The PDK used here is IHP SG13G2 with a modified .lib file: the timing, capacitance and power values were changed, while the .lef, .gds and wire RC files are unchanged. All results below are for the modified .lib, and differ from what the original PDK gives.

==> src/rtl/irq_pkg.sv <==
// Shared definitions for the interrupt scheduler.
//   irq_state_t      : request/acknowledge/end-of-interrupt FSM states
//   NUM_IRQ_DEF      : default number of interrupt sources
//   ACK_TIMEOUT_DEF  : default cycles irq_req may wait for irq_ack
package irq_pkg;

    typedef enum logic [1:0] {
        IDLE,
        REQ,
        SERVICE
    } irq_state_t;

    localparam int NUM_IRQ_DEF     = 8;
    localparam int ACK_TIMEOUT_DEF = 16;

endpackage

==> src/rtl/irq_prio_enc.sv <==
// Fixed-priority encoder, highest set index wins (same ordering as the
// status-flag priority encoder).
//   req   : request vector
//   vec   : index of the highest set bit of req (0 when none set)
//   valid : at least one bit of req is set
module irq_prio_enc #(
    parameter int N = 8,
    parameter int W = (N > 1) ? $clog2(N) : 1
) (
    input  logic [N-1:0] req,
    output logic [W-1:0] vec,
    output logic         valid
);

    always_comb begin
        vec   = '0;
        valid = |req;
        // Ascending scan: the last hit, i.e. the highest index, is kept.
        for (int i = 0; i < N; i++) begin
            if (req[i]) begin
                vec = i[W-1:0];
            end
        end
    end

endmodule

==> src/rtl/irq_sched.sv <==
// Interrupt scheduler: edge-latches eight source lines into pending,
// masks them, picks the highest eligible index and runs the
// request / acknowledge / end-of-interrupt handshake with the core,
// gated by the global interrupt enable (status bit 7).
//   clk, rstN   : clock, synchronous active-low reset
//   irq_lines   : level request lines from the sources
//   int_en      : global interrupt enable
//   mask_wr     : mask register write strobe, mask_wdata new value (1=masked)
//   irq_ack     : core accepts irq_vec (honoured in REQ only)
//   eoi         : end of interrupt (honoured in SERVICE only)
//   irq_req     : registered request to the core
//   irq_vec     : registered index of the requested / serviced source
//   mask        : current mask register
//   pending     : latched, unserviced requests
//   in_service  : one-hot source being serviced, or 0
//   busy        : FSM not in IDLE
//   timeout_err : one-cycle pulse when a request is abandoned unacknowledged
module irq_sched
    import irq_pkg::*;
#(
    parameter int NUM_IRQ     = NUM_IRQ_DEF,
    parameter int ACK_TIMEOUT = ACK_TIMEOUT_DEF,
    parameter int VW          = (NUM_IRQ > 1) ? $clog2(NUM_IRQ) : 1
) (
    input  logic               clk,
    input  logic               rstN,
    input  logic [NUM_IRQ-1:0] irq_lines,
    input  logic               int_en,
    input  logic               mask_wr,
    input  logic [NUM_IRQ-1:0] mask_wdata,
    input  logic               irq_ack,
    input  logic               eoi,
    output logic               irq_req,
    output logic [VW-1:0]      irq_vec,
    output logic [NUM_IRQ-1:0] mask,
    output logic [NUM_IRQ-1:0] pending,
    output logic [NUM_IRQ-1:0] in_service,
    output logic               busy,
    output logic               timeout_err
);

    localparam int CW = $clog2(ACK_TIMEOUT + 1);
    localparam logic [NUM_IRQ-1:0] ONE = {{(NUM_IRQ-1){1'b0}}, 1'b1};

    irq_state_t         state_q, state_d;
    logic [NUM_IRQ-1:0] prev_q, prev_d;
    logic [NUM_IRQ-1:0] pending_q, pending_d;
    logic [NUM_IRQ-1:0] mask_q, mask_d;
    logic [NUM_IRQ-1:0] in_service_q, in_service_d;
    logic               req_q, req_d;
    logic [VW-1:0]      vec_q, vec_d;
    logic               tout_q, tout_d;
    logic [CW-1:0]      cnt_q, cnt_d;

    logic [NUM_IRQ-1:0] rise;
    logic [NUM_IRQ-1:0] eligible;
    logic [NUM_IRQ-1:0] ack_clr;
    logic [VW-1:0]      win_vec;
    logic               win_valid;

    assign rise     = irq_lines & ~prev_q;
    assign eligible = pending_q & ~mask_q;

    irq_prio_enc #(
        .N (NUM_IRQ),
        .W (VW)
    ) u_prio_enc (
        .req   (eligible),
        .vec   (win_vec),
        .valid (win_valid)
    );

    always_comb begin
        state_d      = state_q;
        prev_d       = irq_lines;
        mask_d       = mask_wr ? mask_wdata : mask_q;
        in_service_d = in_service_q;
        req_d        = req_q;
        vec_d        = vec_q;
        tout_d       = 1'b0;
        cnt_d        = cnt_q;
        ack_clr      = '0;

        unique case (state_q)
            IDLE: begin
                req_d = 1'b0;
                if (int_en && win_valid) begin
                    state_d = REQ;
                    req_d   = 1'b1;
                    vec_d   = win_vec;
                    cnt_d   = '0;
                end
            end
            REQ: begin
                // The ack refers to the vector the core currently sees (vec_q);
                // it takes precedence over withdrawal and timeout.
                if (irq_ack) begin
                    state_d      = SERVICE;
                    req_d        = 1'b0;
                    ack_clr      = ONE << vec_q;
                    in_service_d = ONE << vec_q;
                end else if (!int_en || !win_valid) begin
                    state_d = IDLE;
                    req_d   = 1'b0;
                end else if (cnt_q == CW'(ACK_TIMEOUT - 1)) begin
                    state_d = IDLE;
                    req_d   = 1'b0;
                    tout_d  = 1'b1;
                end else begin
                    // Track the current winner so a higher source pre-empts.
                    vec_d = win_vec;
                    cnt_d = cnt_q + 1'b1;
                end
            end
            SERVICE: begin
                req_d = 1'b0;
                if (eoi) begin
                    state_d      = IDLE;
                    in_service_d = '0;
                end
            end
            default: begin
                state_d = IDLE;
                req_d   = 1'b0;
            end
        endcase

        // A new edge on the bit being acknowledged wins over the clear.
        pending_d = (pending_q & ~ack_clr) | rise;
    end

    always_ff @(posedge clk) begin
        if (!rstN) begin
            state_q      <= IDLE;
            prev_q       <= '1;
            pending_q    <= '0;
            mask_q       <= '1;
            in_service_q <= '0;
            req_q        <= 1'b0;
            vec_q        <= '0;
            tout_q       <= 1'b0;
            cnt_q        <= '0;
        end else begin
            state_q      <= state_d;
            prev_q       <= prev_d;
            pending_q    <= pending_d;
            mask_q       <= mask_d;
            in_service_q <= in_service_d;
            req_q        <= req_d;
            vec_q        <= vec_d;
            tout_q       <= tout_d;
            cnt_q        <= cnt_d;
        end
    end

    assign irq_req     = req_q;
    assign irq_vec     = vec_q;
    assign mask        = mask_q;
    assign pending     = pending_q;
    assign in_service  = in_service_q;
    assign busy        = (state_q != IDLE);
    assign timeout_err = tout_q;

endmodule

==> config.mk <==
export PLATFORM = ihp-sg13g2
export DESIGN_NAME = irq_sched
export DESIGN_NICKNAME = d
export VERILOG_FILES = /design/src/rtl/irq_pkg.sv /design/src/rtl/irq_prio_enc.sv /design/src/rtl/irq_sched.sv
export SDC_FILE = /design/constraint.sdc
export NUM_CORES = 1
export LEC_CHECK = 0
export ABC_AREA = 1
export CORE_MARGIN = 20
export CORE_UTILIZATION = 65
export CTS_CLUSTER_DIAMETER = 120
export CTS_CLUSTER_SIZE = 8
export DETAILED_ROUTE_END_ITERATION = 12
export DONT_BUFFER_PORTS = 1
export LIB_FILES = /design/modified/sg13g2_stdcell_typ_1p20V_25C.lib
export PLACE_DENSITY = 0.85
export SYNTH_ARGS = -nofsm -noshare
export SYNTH_HDL_FRONTEND = slang
export SYNTH_SLANG_ARGS = --single-unit
==> constraint.sdc <==
create_clock -name clk -period 1.5 [get_ports clk]
set_input_delay 0.3 -clock clk [delete_from_list [all_inputs] [get_ports clk]]
set_output_delay 0.3 -clock clk [all_outputs]
set_load 0.01 [all_outputs]
==> ihp-sg13g2_excerpts/config.mk <==
# Some lines of ihp-sg13g2/config.mk
# A value set with ?= is a default, which the design's own settings replace.
export DONT_USE_CELLS += \
sg13g2_lgcp_1 \
sg13g2_sighold \
sg13g2_slgcp_1 \
sg13g2_dfrbp_2
export CORE_MARGIN ?= 17.5
export PLACE_DENSITY ?= 0.65
export MIN_ROUTING_LAYER    ?= Metal2
export MAX_ROUTING_LAYER    ?= Metal5
==> ihp-sg13g2_excerpts/tech.lef <==
# Some lines of ihp-sg13g2/lef/sg13g2_tech.lef
LAYER Metal2
  TYPE ROUTING ;
  DIRECTION VERTICAL ;
  PITCH 0.48 ;
  WIDTH 0.20 ;
END Metal2
LAYER Metal3
  TYPE ROUTING ;
  DIRECTION HORIZONTAL ;
  PITCH 0.42 ;
  WIDTH 0.20 ;
END Metal3
LAYER Metal4
  TYPE ROUTING ;
  DIRECTION VERTICAL ;
  PITCH 0.48 ;
  WIDTH 0.20 ;
END Metal4
LAYER Metal5
  TYPE ROUTING ;
  DIRECTION HORIZONTAL ;
  PITCH 0.42 ;
  WIDTH 0.20 ;
END Metal5
# Some lines of ihp-sg13g2/lef/sg13g2_stdcell.lef
SITE CoreSite
  CLASS CORE ;
  SIZE 0.48 BY 3.78 ;
END CoreSite
==> ihp-sg13g2_excerpts/setRC.tcl <==
# Some lines of ihp-sg13g2/setRC.tcl
# Resistance in kohm and capacitance in pF, per um of wire. Final timing uses extracted values instead.
set_layer_rc -layer Metal2 -resistance 2.53519E-03 -capacitance 1.69121E-04
set_layer_rc -layer Metal3 -resistance 1.54329E-03 -capacitance 1.82832E-04
set_layer_rc -layer Metal4 -resistance 6.31424E-04 -capacitance 1.66454E-04
set_layer_rc -layer Metal5 -resistance 6.84051E-04 -capacitance 8.57431E-05
set_wire_rc -signal -resistance 2.07259E-03 -capacitance 1.73072E-04
set_wire_rc -clock -resistance 2.48603E-03 -capacitance 1.44812E-04
==> ihp-sg13g2_excerpts/modified/cells.lib <==
/* Modified .lib (not the original IHP SG13G2 values) */
/* Excerpt of the modified library that the flow read. Cells: for some kinds of gate, the type with
   the most total area after synthesis of the first run. It also covers part of the worst setup path
   after synthesis of the first run. Delay tables are given for some arcs of that path, cut to the
   rows and columns near its slews and loads. The other tables are samples, cut to their first index
   points. Everything else is left out. */
/* /design/modified/sg13g2_stdcell_typ_1p20V_25C.lib (modified) */
library (sg13g2_stdcell_typ_1p20V_25C) {
  delay_model : table_lookup;
  capacitive_load_unit (1,pf);
  leakage_power_unit : "1pW";
  time_unit : "1ns";
  voltage_unit : "1V";
  nom_voltage : 1.2;
  power_lut_template (POWER_7x7ds1) {
    variable_1 : input_transition_time;
    variable_2 : total_output_net_capacitance;
  }
  lu_table_template (TIMING_DELAY_7x7ds1) {
    variable_1 : input_net_transition;
    variable_2 : total_output_net_capacitance;
  }
  power_lut_template (passive_POWER_7x1ds1) {
    variable_1 : input_transition_time;
  }
  cell (sg13g2_a21oi_1) {
    area : 9.072;
    cell_leakage_power : 139.662;
    pin (Y) {
      direction : "output";
      function : "!((A1*A2)+B1)";
      timing () {
        related_pin : "A1";
        timing_sense : negative_unate;
        timing_type : combinational;
        cell_rise (TIMING_DELAY_7x7ds1) {
          index_1 ("0.0186, 0.0966, 0.174");
          index_2 ("0.001, 0.0234");
          values ( \
            "0.041281, 0.157259", \
            "0.0639301, 0.185823", \
            "0.0763282, 0.209838" \
          );
        }
      }
      internal_power () {
        related_pin : "B1";
        rise_power (POWER_7x7ds1) {
          index_1 ("0.0186, 0.0966");
          index_2 ("0.001, 0.0234");
          values ( \
            "0.00242526, 0.00290915", \
            "0.00236097, 0.00264001" \
          );
        }
      }
    }
    pin (A1) {
      direction : "input";
      capacitance : 0.00253169;
    }
    pin (A2) {
      direction : "input";
      capacitance : 0.00256157;
    }
    pin (B1) {
      direction : "input";
      capacitance : 0.00241776;
    }
  }
  cell (sg13g2_buf_1) {
    area : 7.2576;
    cell_leakage_power : 98.1821;
    pin (X) {
      direction : "output";
      function : "A";
    }
    pin (A) {
      direction : "input";
      capacitance : 0.002535;
    }
  }
  cell (sg13g2_buf_4) {
    area : 14.5152;
    pin (X) {
      direction : "output";
      function : "A";
      timing () {
        related_pin : "A";
        timing_sense : positive_unate;
        timing_type : combinational;
        cell_fall (TIMING_DELAY_7x7ds1) {
          index_1 ("0.0186, 0.0966, 0.174");
          index_2 ("0.001, 0.0936");
          values ( \
            "0.0580735, 0.117781", \
            "0.0928559, 0.153501", \
            "0.115808, 0.178394" \
          );
        }
      }
    }
    pin (A) {
      direction : "input";
      capacitance : 0.00414641;
    }
  }
  cell (sg13g2_dfrbpq_1) {
    area : 48.9888;
    cell_leakage_power : 658.566;
    pin (Q) {
      direction : "output";
      function : "IQ";
      timing () {
        related_pin : "CLK";
        timing_sense : non_unate;
        timing_type : rising_edge;
        cell_rise (TIMING_DELAY_7x7ds1) {
          index_1 ("0.0186, 0.0966");
          index_2 ("0.001, 0.0234, 0.039");
          values ( \
            "0.159438, 0.225987, 0.270169", \
            "0.197761, 0.264896, 0.309197" \
          );
        }
      }
    }
    pin (CLK) {
      direction : "input";
      capacitance : 0.0025758;
      internal_power () {
        rise_power (passive_POWER_7x1ds1) {
          index_1 ("0.0186, 0.0966, 0.174");
          values ( \
            "0.0119305, 0.0115133, 0.0115419" \
          );
        }
      }
    }
    pin (D) {
      direction : "input";
      capacitance : 0.00132025;
    }
    pin (RESET_B) {
      direction : "input";
      capacitance : 0.00473059;
    }
    ff (IQ,IQN) {
      clear : "RESET_B'";
      clocked_on : "CLK";
      next_state : "D";
    }
  }
  cell (sg13g2_inv_1) {
    area : 5.4432;
    cell_leakage_power : 56.0728;
    pin (Y) {
      direction : "output";
      function : "!(A)";
      timing () {
        related_pin : "A";
        timing_sense : negative_unate;
        timing_type : combinational;
        cell_fall (TIMING_DELAY_7x7ds1) {
          index_1 ("0.0186, 0.0966, 0.174");
          index_2 ("0.001, 0.0234");
          values ( \
            "0.0157082, 0.0569971", \
            "0.0313505, 0.0931015", \
            "0.0398214, 0.119997" \
          );
        }
      }
    }
    pin (A) {
      direction : "input";
      capacitance : 0.00255203;
    }
  }
  cell (sg13g2_nand2_1) {
    area : 7.2576;
    cell_leakage_power : 56.0595;
    pin (Y) {
      direction : "output";
      function : "!(A*B)";
      internal_power () {
        related_pin : "B";
        rise_power (POWER_7x7ds1) {
          index_1 ("0.0186, 0.0966");
          index_2 ("0.001, 0.0234, 0.039");
          values ( \
            "0.00260868, 0.00280599, 0.00277299", \
            "0.00240467, 0.00262394, 0.00263089" \
          );
        }
      }
    }
    pin (A) {
      direction : "input";
      capacitance : 0.00285707;
    }
    pin (B) {
      direction : "input";
      capacitance : 0.00294834;
    }
  }
  cell (sg13g2_nand3_1) {
    area : 9.072;
    pin (Y) {
      direction : "output";
      function : "!(A*B*C)";
      timing () {
        related_pin : "B";
        timing_sense : negative_unate;
        timing_type : combinational;
        cell_fall (TIMING_DELAY_7x7ds1) {
          index_1 ("0.0186, 0.0966, 0.174");
          index_2 ("0.001, 0.0234");
          values ( \
            "0.0410524, 0.145255", \
            "0.0610617, 0.17176", \
            "0.0742564, 0.19605" \
          );
        }
      }
    }
    pin (A) {
      direction : "input";
      capacitance : 0.00285097;
    }
    pin (B) {
      direction : "input";
      capacitance : 0.0029794;
    }
    pin (C) {
      direction : "input";
      capacitance : 0.00294938;
    }
  }
  cell (sg13g2_nand4_1) {
    area : 10.8864;
    pin (Y) {
      direction : "output";
      function : "!(A*B*C*D)";
      timing () {
        related_pin : "B";
        timing_sense : negative_unate;
        timing_type : combinational;
        cell_fall (TIMING_DELAY_7x7ds1) {
          index_1 ("0.0186, 0.0966, 0.174");
          index_2 ("0.001, 0.0234, 0.039");
          values ( \
            "0.0548419, 0.191882, 0.28608", \
            "0.0747705, 0.216543, 0.311202", \
            "0.0889627, 0.239928, 0.335283" \
          );
        }
      }
    }
    pin (A) {
      direction : "input";
      capacitance : 0.00284232;
    }
    pin (B) {
      direction : "input";
      capacitance : 0.00298024;
    }
    pin (C) {
      direction : "input";
      capacitance : 0.00299878;
    }
    pin (D) {
      direction : "input";
      capacitance : 0.00296935;
    }
  }
  cell (sg13g2_o21ai_1) {
    area : 9.072;
    cell_leakage_power : 119.042;
    pin (Y) {
      direction : "output";
      function : "!((A1+A2)*B1)";
      timing () {
        related_pin : "A1";
        timing_sense : negative_unate;
        timing_type : combinational;
        cell_rise (TIMING_DELAY_7x7ds1) {
          index_1 ("0.0186, 0.0966");
          index_2 ("0.001, 0.0234");
          values ( \
            "0.0761993, 0.254935", \
            "0.108697, 0.291876" \
          );
        }
      }
    }
    pin (A1) {
      direction : "input";
      capacitance : 0.00289953;
    }
    pin (A2) {
      direction : "input";
      capacitance : 0.00287292;
    }
    pin (B1) {
      direction : "input";
      capacitance : 0.00276028;
    }
  }
  cell (sg13g2_tiehi) {
    area : 7.2576;
    cell_leakage_power : 66.776;
    pin (L_HI) {
      direction : "output";
      function : "1";
    }
  }
}
# results with the modified .lib
-- Cells and area after synthesis of the first run, for the excerpt's cell types
- instances and area (library cell ; number ; area of all instances (um^2)):
    dfrbpq_1 ; 44 ; 2155.5
    nand2_1 ; 47 ; 341.1
    a21oi_1 ; 29 ; 263.1
    inv_1 ; 35 ; 190.5
    nand3_1 ; 18 ; 163.3
    nand4_1 ; 12 ; 130.6
    o21ai_1 ; 9 ; 81.6
    buf_1 ; 5 ; 36.3
    buf_4 ; 2 ; 29.0
    tiehi ; 1 ; 7.3
    other types (5) ; 37 ; 364.7
    total ; 239 ; 3763.1

-- Cell delays on the worst setup path before layout of the first run
No wires, ideal clock.
- path type: register to register
- clock arrival at the launching flip-flop: 0.0000 ns
- arcs (library cell ; arc ; edge in and out ; slew at the input (ns) ; fanout ; load capacitance (pF) ; arc delay (ns) ; output arrival (ns)):
    dfrbpq_1 ; CLK->Q ; rise->rise ; 0.0000 ; 3 ; 0.0190 ; 0.2035 ; 0.2035
    nand2_2 ; B->Y ; rise->fall ; 0.0878 ; 2 ; 0.0053 ; 0.0502 ; 0.2538
    nand2_1 ; B->Y ; fall->rise ; 0.0275 ; 2 ; 0.0051 ; 0.0318 ; 0.2856
    inv_1 ; A->Y ; rise->fall ; 0.0274 ; 1 ; 0.0028 ; 0.0210 ; 0.3066
    nand2_1 ; B->Y ; fall->rise ; 0.0137 ; 1 ; 0.0051 ; 0.0280 ; 0.3347
    inv_2 ; A->Y ; rise->fall ; 0.0255 ; 2 ; 0.0083 ; 0.0220 ; 0.3567
    nand2_2 ; A->Y ; fall->rise ; 0.0158 ; 3 ; 0.0088 ; 0.0238 ; 0.3805
    nand4_1 ; B->Y ; rise->fall ; 0.0239 ; 2 ; 0.0094 ; 0.1078 ; 0.4883
    buf_4 ; A->X ; fall->fall ; 0.1068 ; 10 ; 0.0300 ; 0.1150 ; 0.6033
    nand3_1 ; A->Y ; fall->rise ; 0.0373 ; 1 ; 0.0031 ; 0.0290 ; 0.6323
    nand3_1 ; B->Y ; rise->fall ; 0.0278 ; 1 ; 0.0025 ; 0.0505 ; 0.6828
    inv_1 ; A->Y ; fall->rise ; 0.0414 ; 1 ; 0.0013 ; 0.0215 ; 0.7043
- arrival: 0.7043 ns
- data required time: 1.3838 ns
- slack: 0.6795 ns

# results with the modified .lib
==> impl_metrics.tcl, run 1 <==
set metrics [dict create \
    max_freq_mhz 946 \
    crit_top_cell "nand2_1" \
    place.gp.congestion 0.561 \
    yosysTopAreaCell "dfrbpq_1" \
    worst_setup_path_start_kind "register" \
    dieWidth_um 116 \
    synthTopCellsByArea "dfrbpq_1 (57%), nand2_1 (9.1%), a21oi_1 (7.0%)" \
    place_hpwl_um 5280 \
    placementRows 19 \
    reg2regPathDepth 12 \
    synth.avg_cell_area_um2 15.7 \
    worstMarginPinSlew_ns 0.195 \
    postCtsSetupBuffers 0 \
    worstPathCellList "inv_1 -> nand2_2 -> nand2_1 -> inv_1 -> nand2_1 -> inv_2 -> nand2_2 -> nand4_1 -> buf_1 -> inv_2 -> nand4_1 -> nand2_1" \
    syn_inst 239 \
    port_buffers 0 \
    antenna_cells 0 \
    initial_utilization 0.691 \
    powerDensity_nw_per_um2 575 \
    worstPathMaxFanout 7 \
    design_power_total_mw 2.42 \
    nNetsFinal 314 \
    drive_gt1_frac 0.0850 \
    final_area_um2 4210 \
    synth_cell_types 15 \
    grt_remaining_overflow 0 \
    syn2layout_area_growth_pct 11.8 \
    whs_path_depth 1 \
    detail-route-antenna-nets 0 \
    p_leak_nw 105 \
    cts.htree.levels 3 \
    cp_data_required_time_ns 1.59 \
    vias 1587 \
    antenna_found_initial 0 \
    fin_crit_ns 1.06 \
    drv_fanout 0 \
    crit_path_top_delay_cell "dfrbpq_1" \
    yosysTopAreaCellShare 0.573 \
    grt_max_degree 17 \
    clockBufferDepth 2 \
    syn_area_um2 3760 \
    dpl_cell_area_um2 4050 \
    fillers 241 \
    drc 0 \
    grt_setup_unrepaired "no" \
    path_buf_inv 5 \
    holdWs_ns 0.151 \
    fin_util 0.772 \
    cp_data_arrival_time_ns 1.15 \
    dieArea_um2 13500 \
    finalClockSkew_ns 0.00665 \
    viasPerCell 5.40 \
    setup_tns_ns 0 \
    ir_drop_uv 6790 \
    switching_share 0.148 \
    multi_input_area_um2 1300 \
    drt-total-wl_um 6490 \
    fin_crit_sh 0.705 \
    path_clk_slew_ns 0.04 \
    status "complete, no violations" \
    fp.dieH_um 116 \
    hp-class "in -> reg" \
    combPwrFrac 0.050 \
    synth_seq_cells 44 \
    grt.total_usage 0.0685 \
    hold_buffers 0 \
    critPathCaptureType "register" \
    path_class "reg -> reg" \
    grt_pass1_wl_um 10100 \
    clk_latency_ns 0.21 \
    wire_per_inst_um 22.1 \
    hold_viol 0 \
    setup_violations 0 \
    cts_made_buffers 9 \
    post_cts_resized 0 \
    core_region_area_um2 5450 \
    critPathTopFamily "simple AND/OR/NAND/NOR gates" \
    clockPowerShare 0.218 \
    taps 0 \
    clock-root-buffer "buf_4" \
    io-pin-count 52 \
    synth-warning-count 1 \
    slew_headroom 0.922 \
    switching_power_uw 358 \
    firstDrtPassIters 4 \
    drv_cap 0 \
    pwr-share-seq 0.732 \
    seq_area_frac_synth 0.573 \
    grt_pass1_vias 1529 \
    drt_iter0_drc 97 \
    slew_viol_final 0 \
    p_int_mw 2.06 \
    cp.depth 12 \
    slowest_delay_ns 0.21 \
    cts_tree "built" \
    seq_area_um2 2160 \
    cts.sinks 44 \
]
## cell usage in the layout (no fill, tap or decap), drive strengths merged
cell and count:
tiehi 44, nand3 18, nand4 12, nand2b 20, dfrbpq 44, a21oi 34, nand3b 1, o21ai 9
inv 45, buf 15, nand2 52
## cells by family (layout without fill, tap and decap cells)
group                  count (synthesis)  in the layout  synth area share
and+or+nand+nor                      103            103             0.235
buffers and inverters                 48             60            0.0796
other                                  1             44           0.00193
DFF                                   44             44             0.573
AOI/OAI and AO/OA                     43             43             0.111
## worst register-to-register path, stage by stage (launching register included)
cell      delay, ns
dfrbpq_1       0.21
inv_1          0.06
nand2_2        0.04
nand2_1        0.04
inv_1          0.02
nand2_1        0.03
inv_2          0.03
nand2_2        0.03
nand4_1        0.18
buf_1          0.17
inv_2          0.03
nand4_1        0.06
nand2_1        0.03
## state kept, by name (all words and copies together) (netlist names)
register / flops
prev_q: 8
timeout_err: 1
irq_vec: 3
cnt_q: 5
irq_req: 1
mask: 8
in_service: 8
pending: 8
state_q: 2
## power by group through the flow
stage          Clock (mW)  Combinational (mW)  Sequential, mW
6_report            0.527               0.121            1.77
3_5_place_dp            0               0.117            1.79
4_1_cts             0.536               0.118            1.77
5_1_grt             0.578               0.137            1.78
3_3_place_gp            0               0.114            1.79
2_1_floorplan           0               0.103            1.78
## path summary, 6_finish.rpt
check | from | end | slack, ns
setup / recovery | mask[7]$_SDFFE_PN1P_ | irq_req$_SDFFE_PN0P_ | 0.44
hold reg to reg | state_q[0]$_SDFFE_PN0P_ | irq_req$_SDFFE_PN0P_ | 0.29
hold / removal | rstN | prev_q[0]$_SDFF_PN1_ | 0.15
setup reg to reg | mask[7]$_SDFFE_PN1P_ | irq_req$_SDFFE_PN0P_ | 0.44
## cell usage after synthesis
master / n
nand3_1: 18
nand4_1: 12
inv_1: 35
nand2_2: 5
a21oi_1: 29
buf_1: 5
buf_4: 2
nand2b_1: 20
dfrbpq_1: 44
nand2_1: 47
nand3b_1: 1
tiehi: 1
a21oi_2: 5
inv_2: 6
o21ai_1: 9
## metal layers
layer / vias up / wire length (µm) / GRT usage
Metal1: 869 / - / -
Metal2: 685 / 3410 / 0.173
Metal3: 33 / 2900 / 0.109
Metal4: 0 / 173 / 0
Metal5: - / 0 / 0
## layout make-up
type	instances	area share
sequential	44	0.513
timing repair buffer	6	0.0104
clock inverter	4	0.00518
multi-input combinational	146	0.309
tie	44	0.0759
clock buffer	9	0.0311
inverter	41	0.0557
## metrics by stage
step                instances  setup slack [ns]
finish                    294             0.443
global route              294             0.356
CTS                       294             0.452
detailed placement        281             0.470
global placement          281             0.512
floorplan                 282             0.680
No activity file was read; power rests on OpenSTA's default activity.
==> run 2: changes to the inputs <==
- ABC_AREA: 1 -> 0
- CORE_UTILIZATION: 65 -> 61
- PLACE_DENSITY: 0.85 -> 0.81
- clock period: 1.5 -> 1 ns (I/O delays scaled with it)
# results with the modified .lib
==> impl_metrics.tcl, run 2 <==
set metrics [dict create \
    most-common-layout-cells "buf_1 (49), tiehi (44), dfrbpq_1 (38)" \
    min_from "rstN" \
    slew_headroom 0.917 \
    worst_setup_path_start_kind "register" \
    hp-class "in -> reg" \
    clockBufferDepth 2 \
    dieArea_um2 13800 \
    seq_area_frac_synth 0.590 \
    final_common_cell "buf_1" \
    antenna_cells 0 \
    clk_latency_ns 0.22 \
    initial_utilization 0.663 \
    io-pin-count 52 \
    vias 1731 \
    finalWorstSetupSlack_ns -0.163 \
    switching_share 0.145 \
    fp.dieH_um 117 \
    synthFlopType "dfrbpq_1" \
    dieWidth_um 117 \
    fin_crit_sh 1.16 \
    grt_setup_unrepaired "yes" \
    globalRoutemetal4Util 0 \
    drt-total-wl_um 7390 \
    globalRoutemetal2Util 0.196 \
    holdWs_ns 0.0485 \
    p_int_mw 3.13 \
    drv_fanout 0 \
    fin_crit_ns 1.16 \
    status "complete, but fails checks" \
    max_freq_mhz 860 \
    placementRows 19 \
    p_leak_nw 90.6 \
    place.gp.congestion 0.514 \
    detail-route-antenna-nets 0 \
    worstMarginPinSlew_ns 0.208 \
    hold_viol 0 \
    grt_remaining_overflow 0 \
    combPwrFrac 0.066 \
    synth-warning-count 1 \
    synth_cell_types 27 \
    pwr-share-seq 0.717 \
    setup_violations 9 \
    netlist_top_cells_count "dfrbpq_1 (44), nand2_1 (28), nand2b_1 (20)" \
    cts_tree "built" \
    drv_cap 0 \
    viasPerCell 5.48 \
    ir_drop_uv 4630 \
    switching_power_uw 532 \
    cts_made_buffers 9 \
    grt_pass1_vias 1663 \
    grt_most_used_layer "Metal2" \
    violations "setup timing" \
    synth.most_common_cell "dfrbpq_1" \
    path_class "reg -> reg" \
    nNetsFinal 336 \
    cts.sinks 44 \
    taps 0 \
    cts.htree.levels 3 \
    worstPathMaxFanout 4 \
    synth.avg_cell_area_um2 17.2 \
    core_region_area_um2 5520 \
    drt_iter0_drc 107 \
    powerDensity_nw_per_um2 805 \
    yosysTopAreaCell "dfrbpq_1" \
    cp_data_arrival_time_ns 1.25 \
    cp_data_required_time_ns 1.09 \
    grt.total_usage 0.0751 \
    reg2reg_from "pending[3]$_SDFF_PN0_" \
    grt_pass1_wl_um 11200 \
    design_power_total_mw 3.66 \
    use_metal3 0.114 \
    place_hpwl_um 5610 \
    synthTopCellsByArea "dfrbpq_1 (59%), nand2_1 (5.6%), nand2b_1 (5.0%)" \
    drc 0 \
    clock-root-buffer "buf_4" \
    critPathCaptureType "register" \
    syn2layout_area_growth_pct 24.4 \
    antenna_found_initial 0 \
    grt_max_degree 24 \
    syn_inst 213 \
    wire_per_inst_um 23.4 \
    path_clk_slew_ns 0.04 \
    drive_gt1_frac 0.123 \
    crit_start "pending[3]$_SDFF_PN0_" \
    firstDrtPassIters 4 \
    finalClockSkew_ns 0.00707 \
    slew_viol_final 0 \
    port_buffers 0 \
    yosysTopAreaCellShare 0.590 \
    syn_area_um2 3660 \
    synth_seq_cells 44 \
    clockPowerShare 0.217 \
]
-- run 2: per-stage QoR --
| stage | util | setup TNS, ns | instances | cell area, µm² | setup slack [ns] |
|---|---|---|---|---|---|
| after CTS | 0.801 | -0.947 | 309 | 4420 | -0.126 |
| after global placement | 0.767 | -0.483 | 292 | 4230 | -0.0765 |
| after floorplan | - | -0.593 | 256 | 3970 | -0.131 |
| final | 0.825 | -1.15 | 316 | 4550 | -0.163 |
| after global routing | 0.825 | -1.97 | 316 | 4550 | -0.252 |
| after detailed placement | 0.767 | -0.838 | 292 | 4230 | -0.120 |
-- run 2: area by class of cell --
type	count	area (µm²)
Clock buffer	9	131
Sequential cell	44	2170
Inverter	18	98.0
Timing Repair Buffer	54	430
Fill cell	225	967
Clock inverter	4	21.8
Multi-Input combinational cell	143	1380
Tie cell	44	319
-- run 2: critical path: stages, from the launching register on --
cell	delay [ns]
dfrbpq_1	0.20
nor2b_2	0.21
nor4_2	0.09
a221oi_1	0.20
buf_2	0.14
and3_1	0.14
nor3_2	0.05
-- run 2: metal layers --
metal | up-vias | wire length, µm | share of wire
Metal5 | - | 2 | 0.00027
Metal4 | 2 | 189 | 0.026
Metal3 | 56 | 3170 | 0.43
Metal2 | 768 | 4030 | 0.54
Metal1 | 905 | - | -
-- run 2: kinds of logic after synthesis --
kind of cell	share of synthesized area
AOI/OAI and AO/OA	0.0897
buffers and inverters	0.0427
and+or+nand+nor	0.271
muxes	0.00496
DFF	0.590
other	0.00199
-- run 2: final timing paths --
check	end	slack, ns	cells after the start
worst min register to register	cnt_q[4]$_SDFFE_PN0P_	0.29	2
worst min-delay path	prev_q[3]$_SDFF_PN1_	0.05	1
worst max register to register	irq_vec[1]$_SDFFE_PN0P_	-0.16	6
worst max-delay path	irq_vec[1]$_SDFFE_PN0P_	-0.16	6
-- run 2: power by group through the flow --
stage	logic, mW	clock network [mW]	registers [mW]
final	0.242	0.795	2.63
after CTS	0.221	0.803	2.62
after floorplan	0.144	0	2.66
after detailed placement	0.213	0	2.65
after global routing	0.268	0.855	2.63
after global placement	0.207	0	2.65
-- run 2: timing repair --
action / CTS / global route
hold buffers: 0 / 0
pin swaps: 4 / 8
endpoints found under the setup margin: 9 / 19
resized for setup: 3 / 11
setup buffers: 4 / 7
